==> config.mk <==
export PLATFORM = ihp-sg13g2
export DESIGN_NAME = iod_pause_seq
export DESIGN_NICKNAME = d
export VERILOG_FILES = /design/src/rtl/iod_pause_seq_pkg.sv /design/src/rtl/iod_pause_seq_wait_cnt.sv /design/src/rtl/iod_pause_seq.sv
export SDC_FILE = /design/constraint.sdc
export NUM_CORES = 1
export LEC_CHECK = 0
export ABC_AREA = 1
export BUFFER_PORTS_ARGS = -buffer_cell sg13g2_buf_2
export CAP_MARGIN = 20
export CELL_PAD_IN_SITES_DETAIL_PLACEMENT = 0
export CELL_PAD_IN_SITES_GLOBAL_PLACEMENT = 1
export CORE_MARGIN = 18
export CORE_UTILIZATION = 40
export CTS_CLUSTER_SIZE = 6
export DETAILED_ROUTE_END_ITERATION = 6
export PLACE_DENSITY_LB_ADDON = 0.1
export SYNTH_ARGS = -nofsm -noshare
export SYNTH_HDL_FRONTEND = slang
export SYNTH_HIERARCHICAL = 1
export SYNTH_SLANG_ARGS = --single-unit
==> constraint.sdc <==
create_clock -name CLK -period 1.1 [get_ports CLK]
set_clock_uncertainty 0.05 [all_clocks]
set_input_delay 0.055 -clock CLK [delete_from_list [all_inputs] [get_ports CLK]]
set_output_delay 0.055 -clock CLK [all_outputs]
set_load 0.1 [all_outputs]
==> src/rtl/iod_pause_seq_pkg.sv <==
// Shared state encoding and default timing for the IOD pause/delay-update sequencer.
package iod_pause_seq_pkg;

    typedef enum logic [2:0] {
        ST_IDLE = 3'd0,
        ST_PRE  = 3'd1,
        ST_MOVE = 3'd2,
        ST_GAP  = 3'd3,
        ST_POST = 3'd4,
        ST_FIN  = 3'd5
    } state_t;

    localparam int unsigned PRE_WAIT_DEF  = 4;
    localparam int unsigned MOVE_GAP_DEF  = 2;
    localparam int unsigned POST_WAIT_DEF = 4;

    function automatic logic is_pause_state(input state_t s);
        return (s == ST_PRE) || (s == ST_MOVE) || (s == ST_GAP) || (s == ST_POST);
    endfunction

endpackage

==> src/rtl/iod_pause_seq_wait_cnt.sv <==
// Loadable 8-bit down-counter; tc flags the last cycle of a wait loaded with (length-1).
module iod_pause_seq_wait_cnt (
    input  logic       CLK,
    input  logic       RESET,
    input  logic       load,
    input  logic [7:0] load_val,
    output logic       tc
);

    logic [7:0] cnt_q;
    logic [7:0] cnt_d;

    always_comb begin
        cnt_d = cnt_q;
        if (load) begin
            cnt_d = load_val;
        end else if (cnt_q != 8'd0) begin
            cnt_d = cnt_q - 8'd1;
        end
    end

    always_ff @(posedge CLK or posedge RESET) begin
        if (RESET) begin
            cnt_q <= 8'd0;
        end else begin
            cnt_q <= cnt_d;
        end
    end

    assign tc = (cnt_q == 8'd0);

endmodule

==> src/rtl/iod_pause_seq.sv <==
// Pauses the high-speed IO clock around a burst of IOD delay tap moves.
// state | meaning: IDLE wait REQ, PRE pause settle, MOVE strobe, GAP inter-move idle, POST pause hold, FIN done pulse
module iod_pause_seq
    import iod_pause_seq_pkg::*;
#(
    parameter int unsigned PRE_WAIT  = PRE_WAIT_DEF,
    parameter int unsigned MOVE_GAP  = MOVE_GAP_DEF,
    parameter int unsigned POST_WAIT = POST_WAIT_DEF
) (
    input  logic       CLK,
    input  logic       RESET,
    input  logic       REQ,
    input  logic       DIR,
    input  logic [7:0] TAPS,
    input  logic       DELAY_OOR,
    output logic       HS_IO_CLK_PAUSE,
    output logic       DELAY_MOVE,
    output logic       DELAY_DIRECTION,
    output logic       BUSY,
    output logic       DONE,
    output logic       OOR_FLAG,
    output logic [7:0] MOVES_DONE
);

    localparam logic [7:0] PRE_LD  = 8'(PRE_WAIT - 1);
    localparam logic [7:0] GAP_LD  = (MOVE_GAP == 0) ? 8'd0 : 8'(MOVE_GAP - 1);
    localparam logic [7:0] POST_LD = 8'(POST_WAIT - 1);

    state_t     state_q, state_d;
    logic [7:0] rem_q, rem_d;
    logic [7:0] md_q, md_d;
    logic       dir_q, dir_d;
    logic       oor_q, oor_d;
    logic       pause_q, pause_d;
    logic       move;
    logic       wait_load;
    logic [7:0] wait_val;
    logic       wait_tc;

    iod_pause_seq_wait_cnt u_wait_cnt (
        .CLK      (CLK),
        .RESET    (RESET),
        .load     (wait_load),
        .load_val (wait_val),
        .tc       (wait_tc)
    );

    always_comb begin
        state_d   = state_q;
        rem_d     = rem_q;
        md_d      = md_q;
        dir_d     = dir_q;
        oor_d     = oor_q;
        move      = 1'b0;
        wait_load = 1'b0;
        wait_val  = PRE_LD;
        case (state_q)
            ST_IDLE: begin
                if (REQ) begin
                    md_d  = 8'd0;
                    oor_d = 1'b0;
                    if (TAPS != 8'd0) begin
                        dir_d     = DIR;
                        rem_d     = TAPS;
                        wait_load = 1'b1;
                        wait_val  = PRE_LD;
                        state_d   = ST_PRE;
                    end else begin
                        state_d = ST_FIN;
                    end
                end
            end
            ST_PRE: begin
                if (wait_tc) state_d = ST_MOVE;
            end
            ST_MOVE: begin
                move  = ~DELAY_OOR;
                rem_d = rem_q - 8'd1;
                if (move) md_d = md_q + 8'd1;
                // Out-of-range wins over any remaining taps: go straight to the post-pause hold.
                if (DELAY_OOR || rem_q == 8'd1) begin
                    oor_d     = oor_q | DELAY_OOR;
                    wait_load = 1'b1;
                    wait_val  = POST_LD;
                    state_d   = ST_POST;
                end else if (MOVE_GAP == 0) begin
                    state_d = ST_MOVE;
                end else begin
                    wait_load = 1'b1;
                    wait_val  = GAP_LD;
                    state_d   = ST_GAP;
                end
            end
            ST_GAP: begin
                if (DELAY_OOR) begin
                    oor_d     = 1'b1;
                    wait_load = 1'b1;
                    wait_val  = POST_LD;
                    state_d   = ST_POST;
                end else if (wait_tc) begin
                    state_d = ST_MOVE;
                end
            end
            ST_POST: begin
                if (wait_tc) state_d = ST_FIN;
            end
            ST_FIN: begin
                state_d = ST_IDLE;
            end
            default: begin
                state_d = ST_IDLE;
            end
        endcase
        pause_d = is_pause_state(state_d);
    end

    always_ff @(posedge CLK or posedge RESET) begin
        if (RESET) begin
            state_q <= ST_IDLE;
            rem_q   <= 8'd0;
            md_q    <= 8'd0;
            dir_q   <= 1'b0;
            oor_q   <= 1'b0;
            pause_q <= 1'b0;
        end else begin
            state_q <= state_d;
            rem_q   <= rem_d;
            md_q    <= md_d;
            dir_q   <= dir_d;
            oor_q   <= oor_d;
            pause_q <= pause_d;
        end
    end

    assign HS_IO_CLK_PAUSE = pause_q;
    assign DELAY_MOVE      = move;
    assign DELAY_DIRECTION = dir_q;
    assign BUSY            = (state_q != ST_IDLE);
    assign DONE            = (state_q == ST_FIN);
    assign OOR_FLAG        = oor_q;
    assign MOVES_DONE      = md_q;

endmodule
=== Yosys cells after proc, flatten, opt, wreduce, memory -nomap -nowiden ===
Index checks and enable logic that the tools add are counted.

* Add/subtract/negate cells: 3
* Equal/unequal tests: 15
* Multiplexer cells: 26
* Bitwise operators: 2
* Reductions and logical operators: 16

{| class="wikitable"
|+ Operators with widths
! cell !! number
|-
| 8-bit 2-to-1 mux || 6
|-
| 8-bit case mux with 2 select lines || 2
|-
| 3-bit 2-to-1 mux || 6
|-
| 8-bit nonzero test || 2
|-
| 8-bit by 1-bit subtractor with 8-bit output (second input constant) || 2
|-
| 3-bit case mux with 5 select lines || 1
|-
| 3-bit by 2-bit == test with 1-bit output (second input constant) || 4
|-
| 2-bit inequality test (second input constant) || 5
|-
| 3-bit == test (second input constant) || 3
|-
| 3-bit AND reduction || 3
|-
| 8-bit by 1-bit adder with 8-bit output (second input constant) || 1
|-
| 8-bit by 1-bit == test with 1-bit output (second input constant) || 1
|-
| 8-bit logical NOT || 1
|-
| 1-bit 2-to-1 mux || 7
|-
| 3-bit by 1-bit == test with 1-bit output (second input constant) || 2
|-
| 1-bit case mux with 3 select lines || 2
|-
| 3-bit nonzero test || 2
|-
| 1-bit logical OR || 4
|-
| 2-bit 2-to-1 mux || 2
|-
| 4-bit AND reduction || 1
|-
| 2-bit nonzero test || 2
|-
| 3-bit logical NOT || 1
|-
| 1-bit NOT || 1
|-
| 1-bit OR || 1
|}

* Flip-flop bits (word level): 30
* Input bits: 13
* Output and inout bits: 14
* Logic and storage cells: 69

=== Logic depth before layout (Yosys ltp) ===
Gate-level depths: netlist of the first run.

* Word-level depth: 8
* Mapped depth: 10
* Mapped depth without buffers: 10

=== Hierarchy ===
Netlist of the first run, hierarchy kept.

{| class="wikitable"
|+ By module, submodules not included
! module !! instances !! cells each !! area each (um2) !! seq. area each (um2)
|-
| iod_pause_seq || 1 || 179 || 2,385.9 || 1,077.8
|-
| iod_pause_seq_wait_cnt || 1 || 63 || 829.2 || 391.9
|}

=== Worst setup path before layout of the first run ===
OpenSTA, ideal clock, no wires.

* Kind: register to output
* Start: reg state_q[0]
* End: out DONE
* Arrival: 1.194 ns
* Data required time: 0.995 ns
* Setup slack: -0.199 ns
* Cell stages (with the launch flop): 3
* Buffers on the path: 0
* Cells stage by stage: dfrbpq_1 inv_1 nor3_1

* Cells in the longest elaborated chain, start to end: 1

{| class="wikitable"
|+ Ends and longest elaborated chain
! element !! line !! RTL
|-
| from (decl) || iod_pause_seq.sv:29 || <nowiki>state_t state_q, state_d;</nowiki>
|-
| from (signal assigned) || iod_pause_seq.sv:126 || <nowiki>state_q <= state_d;</nowiki>
|-
| 3-bit == test || iod_pause_seq.sv:139 || <nowiki>assign DONE = (state_q == ST_FIN);</nowiki>
|-
| to (decl) || iod_pause_seq.sv:20 || <nowiki>output logic DONE,</nowiki>
|}

No other way between the ends.

=== Final worst setup path of the first run ===
* Start: reg u_wait_cnt.cnt_q[1]
* End: reg pause_q (netlist: HS_IO_CLK_PAUSE)

* Cells in the longest elaborated chain, start to end: 8
* Elaborated cells on any way between the ends: 12
* Classes of those cells: eq/ne: 4; mux: 4; reduce/logical: 4

{| class="wikitable"
|+ Ends and longest elaborated chain
! element !! line !! RTL
|-
| from (decl) || iod_pause_seq_wait_cnt.sv:10 || <nowiki>logic [7:0] cnt_q;</nowiki>
|-
| from (signal assigned) || iod_pause_seq_wait_cnt.sv:26 || <nowiki>cnt_q <= cnt_d;</nowiki>
|-
| 8-bit logical NOT (*) || iod_pause_seq_wait_cnt.sv:30 || <nowiki>assign tc = (cnt_q == 8'd0);</nowiki>
|-
| net wait_tc || iod_pause_seq.sv:38 || <nowiki>logic wait_tc;</nowiki>
|-
| 3-bit 2-to-1 mux || iod_pause_seq.sv:74, iod_pause_seq.sv:100 ||
|-
| 3-bit 2-to-1 mux || iod_pause_seq.sv:95 || <nowiki>if (DELAY_OOR) begin</nowiki>
|-
| 3-bit case mux with 5 select lines (*) || iod_pause_seq.sv:57 || <nowiki>case (state_q)</nowiki>
|-
| net state_d[1] || iod_pause_seq.sv:29 ||
|-
| 3-bit by 1-bit == test with 1-bit output / 3-bit by 2-bit == test with 1-bit output (equally long branches) || iod_pause_seq_pkg.sv:18 || <nowiki>return (s == ST_PRE) || (s == ST_MOVE) || (s == ST_GAP) || (s == ST_POST);</nowiki>
|-
| 1-bit logical OR (2 in series) || iod_pause_seq_pkg.sv:18 ||
|-
| 1-bit logical OR (*) || iod_pause_seq_pkg.sv:18 ||
|-
| net pause_d || iod_pause_seq.sv:34 || <nowiki>logic pause_q, pause_d;</nowiki>
|-
| to (signal assigned) || iod_pause_seq.sv:131 || <nowiki>pause_q <= pause_d;</nowiki>
|-
| to (decl) || iod_pause_seq.sv:34 ||
|}

The timed path passes the listed nets; every way through them passes the cells marked *.
A chain may end at the register's enable or synchronous reset.

==> impl_metrics.tcl, run 1 <==
set metrics [dict create \
    grt_use_total_pct 5.79 \
    hold_ws_ns 0.0325 \
    antenna_found_initial 0 \
    drv_fanout 0 \
    cp-start-kind "flop" \
    maxSlewHeadroom_pct 90.9 \
    dp_cells 299 \
    vias 1715 \
    post_synth.cell_area_avg_um2 13.3 \
    tightest_slew_ns 0.229 \
    seq_area_frac_synth_pct 45.7 \
    ant_nets 0 \
    cp.required_ns 1.16 \
    grt_overflow 0 \
    cts-root-to-sink-buffers 2 \
    report.final.slew_viol_count 0 \
    die_w_um 126 \
    rsz0062_at_grt "true" \
    fin_cells 329 \
    ir_drop_uv 13600 \
    yosys.area.top_type "dfrbpq_1" \
    start_util_pct 41.4 \
    grt_pass1_vias 1801 \
    numCtsBuffers 9 \
    cap_violations 0 \
    clk_latency_ns 0.23 \
    drt-total-wl_um 6140 \
    die_h_um 126 \
    place_area_um2 3710 \
    crit_chain "nor2_2 -> nand4_1 -> nor3_2 -> nand2_2 -> inv_2 -> nand2b_1 -> nand3_1 -> nand2_1 -> inv_1 -> nand3_1" \
    cpMostUsedCell "nand3_1" \
    synth_cell_types 27 \
    worstHoldStart "TAPS[2]" \
    grt_max_degree 9 \
    detail_route.iter0.violations 64 \
    port_buffers 26 \
    io_pins 27 \
    run_status "finished, violations left" \
    syn_area_um2 3220 \
    rows 23 \
    ys_top_cells_by_area "dfrbpq_1 46%, nand2_1 10%, nor2_1 7.2%" \
    power_density_nw_per_um2 1160 \
    final.setup.worst_slack_ns -0.00159 \
    end_kind "flop" \
    power_leakage_nw 242 \
    fin_crit_ns 1.10 \
    fmax_ghz 0.908 \
    post_drt_wl_per_cell_um 18.7 \
    path_buf_inv 2 \
    critPathSlowestCell "dfrbpq_2" \
    yosysWarnings 4 \
    critPathMaxStageDelay_ns 0.19 \
    critPathTopFamily "simple AND/OR/NAND/NOR gates" \
    violations "setup timing" \
    critPathKind "reg -> reg" \
    drive_above_1_share_pct 25.5 \
    ys_seq_elements 30 \
    syn2layout_area_growth_pct 28.7 \
    coreArea_um2 7760 \
    yosysTopAreaCellShare_pct 45.7 \
    drcViolationCount 0 \
    setup_viol 1 \
    fin_crit_sh_pct 100 \
    root_buffer "buf_4" \
    cts_htree_levels 3 \
    synth_ff_type "dfrbpq_1" \
    diodes 0 \
    worstPathMaxFanout 3 \
    hpwl_um 4660 \
    pre_cts_ws_ns -0.00599 \
    crit_start "u_wait_cnt/cnt_q[1]" \
    gp_congestion 0.458 \
    arrival_ns 1.16 \
    fillerInstances 485 \
    tapCellCount 0 \
    hp-class "in -> reg" \
    routed_via_density 5.21 \
    hold_violations 0 \
    drtPass1Iterations 4 \
    yosys-top-cells-count "46 x nand2_1, 32 x inv_1, 32 x nor2_1, 30 x dfrbpq_1, 22 x a21oi_1" \
    cts.reportedPaths.clkPinSlew_ns 0.04 \
    die-area_um2 15800 \
    yosysMostFrequentCell "nand2_1" \
    cts_tree "done" \
    fin_area_um2 4140 \
    timing.rr.start "u_wait_cnt/cnt_q[1]" \
    nNetsFinal 337 \
    cts_sinks 30 \
    synthCells 242 \
    grt_pass1_wl_um 9920 \
]
-- cell families (layout without fill, tap and decap cells) --
| group | after synthesis | count (layout) | share of synthesized area [%] |
|---|---|---|---|
| and+or+nand+nor | 134 | 134 | 34.6 |
| buffers and inverters | 39 | 121 | 8.01 |
| AOI/OAI and AO/OA | 34 | 34 | 9.76 |
| DFF | 30 | 30 | 45.7 |
| other | 2 | 7 | 0.451 |
| xor gates and xnor gates | 2 | 2 | 0.903 |
| muxes | 1 | 1 | 0.564 |
-- state kept, by name, summed over array words and instances (netlist names) --
name,count
DELAY_DIRECTION,1
HS_IO_CLK_PAUSE,1
MOVES_DONE,8
OOR_FLAG,1
rem_q,8
state_q,3
u_wait_cnt/cnt_q,8
-- final cells by class --
class | count | area, um2 | share of cell area (%)
Clock buffer | 14 | 167 | 4.04
Sequential cell | 30 | 1480 | 35.9
Multi-Input combinational cell | 171 | 1520 | 36.8
Tie cell | 7 | 50.8 | 1.23
Timing Repair Buffer | 69 | 679 | 16.4
Clock inverter | 2 | 10.9 | 0.263
Inverter | 36 | 221 | 5.35
-- power by group --
| part | switching, mW | total [mW] | internal, mW |
|---|---|---|---|
| registers | 0.185 | 2.27 | 2.08 |
| clock network | 0.292 | 0.647 | 0.355 |
| logic | 1.21 | 1.89 | 0.678 |
-- per-layer routing --
| metal | vias up | routed length (um) | track usage (%) |
|---|---|---|---|
| Metal1 | 954 | - | - |
| Metal2 | 757 | 3300 | 14.2 |
| Metal3 | 4 | 2820 | 9.53 |
| Metal4 | 0 | 17 | 0 |
| Metal5 | - | 0 | 0 |
-- final timing paths --
| check | endpoint | slack (ns) | depth (start not counted) |
|---|---|---|---|
| worst min-delay path | rem_q[2] | 0.03 | 5 |
| worst min register to register | rem_q[6] | 0.25 | 2 |
| max in group asynchronous | rem_q[1] | 0.59 | 4 |
| worst max-delay path | HS_IO_CLK_PAUSE | -0.002 | 10 |
| worst max register to register | HS_IO_CLK_PAUSE | -0.002 | 10 |
| min in group asynchronous | rem_q[4] | 0.14 | 2 |
-- worst register-to-register path, delay by kind of cell, from the launching register on --
kind | cells | stage delay, ns
flip-flops | 1 | 0.19
AND/OR/NAND/NOR | 8 | 0.66
buffers and inverters | 2 | 0.07
-- cell usage in the layout (no fill, tap or decap), drive strengths merged --
cell type	n
buf	78
nand2	49
inv	38
nor2	37
dfrbpq	30
a21oi	23
nand3	18
o21ai	11
nor3	10
nand2b	9
tielo	6
nor2b	6
dlygate4sd3	5
nand4	4
xnor2	2
and2	1
mux2	1
tiehi	1
-- through the flow --
stage	total power, mW	setup TNS, ns	util, %
after CTS	4.74	0	51.6
final	4.80	-0.00159	53.3
after floorplan	3.59	-0.205	-
after detailed placement	4.05	-0.00599	47.8
after global routing	5.13	-0.590	53.3
after global placement	4.05	0	47.8
-- repair_timing --
item | CTS | global route
hold endpoints to repair | 5 | 0
hold buffers | 5 | 0
setup buffers | 5 | 7
resized for setup | 1 | 23
pin swaps | 1 | 11
setup endpoints to repair | 1 | 27
No activity file was read; power rests on OpenSTA's default activity.
==> run 2: changes to the inputs <==
--- a/config.mk
+++ b/config.mk
@@ -14,7 +14,7 @@
 export CORE_UTILIZATION = 40
 export CTS_CLUSTER_SIZE = 6
 export DETAILED_ROUTE_END_ITERATION = 6
-export PLACE_DENSITY_LB_ADDON = 0.1
+export PLACE_DENSITY_LB_ADDON = 0.2
 export SYNTH_ARGS = -nofsm -noshare
 export SYNTH_HDL_FRONTEND = slang
 export SYNTH_HIERARCHICAL = 1
==> impl_metrics.tcl, run 2 (synthesis results as in run 1) <==
set metrics [dict create \
    grt_max_degree 9 \
    drive_above_1_share_pct 28.1 \
    grt_pass1_wl_um 9680 \
    critPathKind "reg -> reg" \
    syn2layout_area_growth_pct 30.2 \
    worstPathMaxFanout 4 \
    antenna_found_initial 0 \
    grt_use_total_pct 5.59 \
    hold_violations 0 \
    ant_nets 0 \
    mostFrequentLayoutCells "39 x nand2_1, 37 x buf_1, 32 x buf_2, 30 x inv_1, 27 x nor2_1" \
    final_util_pct 53.9 \
    die_h_um 126 \
    hp-class "in -> reg" \
    nNetsFinal 342 \
    die-area_um2 15800 \
    end_kind "flop" \
    grt_overflow 0 \
    arrival_ns 1.17 \
    fin_crit_sh_pct 101 \
    run_status "finished, violations left" \
    vias 1748 \
    reg2regPathDepth 8 \
    cp.required_ns 1.16 \
    cts_sinks 30 \
    setup_viol 1 \
    gp_congestion 0.447 \
    rsz0062_at_grt "true" \
    p_total_mw 4.91 \
    drt-total-wl_um 6080 \
    min_to "rem_q[4]" \
    tapCellCount 0 \
    grt_pass1_vias 1722 \
    cts-root-to-sink-buffers 2 \
    drcViolationCount 0 \
    root_buffer "buf_4" \
    tightest_slew_ns 0.230 \
    worstHoldStart "TAPS[4]" \
    io_pins 27 \
    power_density_nw_per_um2 1170 \
    timing.rr.start "u_wait_cnt/cnt_q[1]" \
    drtPass1Iterations 4 \
    hold_ws_ns 0.0320 \
    violations "setup timing" \
    clk_latency_ns 0.23 \
    layout_commonest_cell "nand2_1" \
    cts_htree_levels 3 \
    post_drt_wl_per_cell_um 18.2 \
    coreArea_um2 7760 \
    cap_violations 0 \
    maxSlewHeadroom_pct 90.8 \
    power_leakage_nw 244 \
    fin_crit_ns 1.11 \
    rows 23 \
    regToRegSetupSlack_ns -0.01 \
    report.final.slew_viol_count 0 \
    die_w_um 126 \
    hpwl_um 4560 \
    diodes 0 \
    cp-start-kind "flop" \
    numCtsBuffers 9 \
    detail_route.iter0.violations 96 \
    hold_depth 4 \
    fmax_ghz 0.900 \
    drv_fanout 0 \
    ir_drop_uv 11000 \
    start_util_pct 41.4 \
    cts.reportedPaths.clkPinSlew_ns 0.04 \
    worstReg2RegEnd "u_wait_cnt/cnt_q[6]" \
    port_buffers 26 \
    final.setup.worst_slack_ns -0.0107 \
    cts_tree "done" \
    tns_ns -0.0107 \
    routed_via_density 5.23 \
]
==> run 2: cell count changes in the layout (fill, tap and decap cells not counted), moves of 2 or more <==
cell / previous run / this run
nand2_1: 41 / 39
inv_1: 32 / 30
dfrbpq_2: 8 / 10
a21oi_1: 21 / 19
buf_1: 32 / 37
a21oi_2: 2 / 4
inv_2: 2 / 4
buf_2: 30 / 32
nor2_2: 8 / 10
nor2_1: 29 / 27
nand2_2: 8 / 10
dfrbpq_1: 22 / 20
==> run 2: how the worst max path moves through the flow <==
stage                              startpoint                   to  cells after the start
final                     u_wait_cnt/cnt_q[1]  u_wait_cnt/cnt_q[6]                      8
after global routing      u_wait_cnt/cnt_q[4]      HS_IO_CLK_PAUSE                      9
after CTS                 u_wait_cnt/cnt_q[1]      HS_IO_CLK_PAUSE                      9
after detailed placement  u_wait_cnt/cnt_q[3]      HS_IO_CLK_PAUSE                      9
after global placement             state_q[2]  u_wait_cnt/cnt_q[6]                     10
after floorplan                    state_q[0]                 DONE                      2
==> run 2: what timing repair did <==
action                                 in CTS  in global routing
setup buffers                               1                 10
hold buffers                                5                  0
endpoints found under the hold margin       5                  0
pin swaps                                   2                 13
resized for setup                           1                 35
setup endpoints to repair                   2                 27
==> run 2: final cells by class <==
cell class              count  area (um2)
multi-input cells         171        1550
fillers                   460        3580
clock buffers              14         167
inverters                  36         225
tie cells                   7        50.8
repair buffers             74         695
clock inverters             2        10.9
flip-flops and latches     30        1490
==> run 2: stage by stage <==
stage          instance area, um2  instances  setup WS, ns
2_1_floorplan                3270        247        -0.199
3_5_place_dp                 3710        303      -0.00569
5_1_grt                      4190        334        -0.122
4_1_cts                      3990        325       0.00348
6_report                     4190        334       -0.0107
3_3_place_gp                 3710        303        0.0444
==> run 2: power breakdown <==
group          switching [mW]  internal (mW)  total (mW)
registers               0.190           2.09        2.28
clock network           0.281          0.355       0.636
logic                    1.25          0.740        2.00
==> run 2: routing by layer <==
layer | vias up | wire, um | global-route usage, %
Metal1 | 966 | - | -
Metal2 | 760 | 3460 | 14.7
Metal3 | 22 | 2530 | 8.42
Metal4 | 0 | 88 | 0
Metal5 | - | 0 | 0
==> run 2: critical path, cell delays in order (launching register included) <==
cell      delay [ns]
dfrbpq_2        0.19
nor2_2          0.06
buf_1           0.07
buf_2           0.08
nand3_1         0.13
nor2_2          0.11
nand3_1         0.14
nand3_1         0.06
nor2b_1         0.09
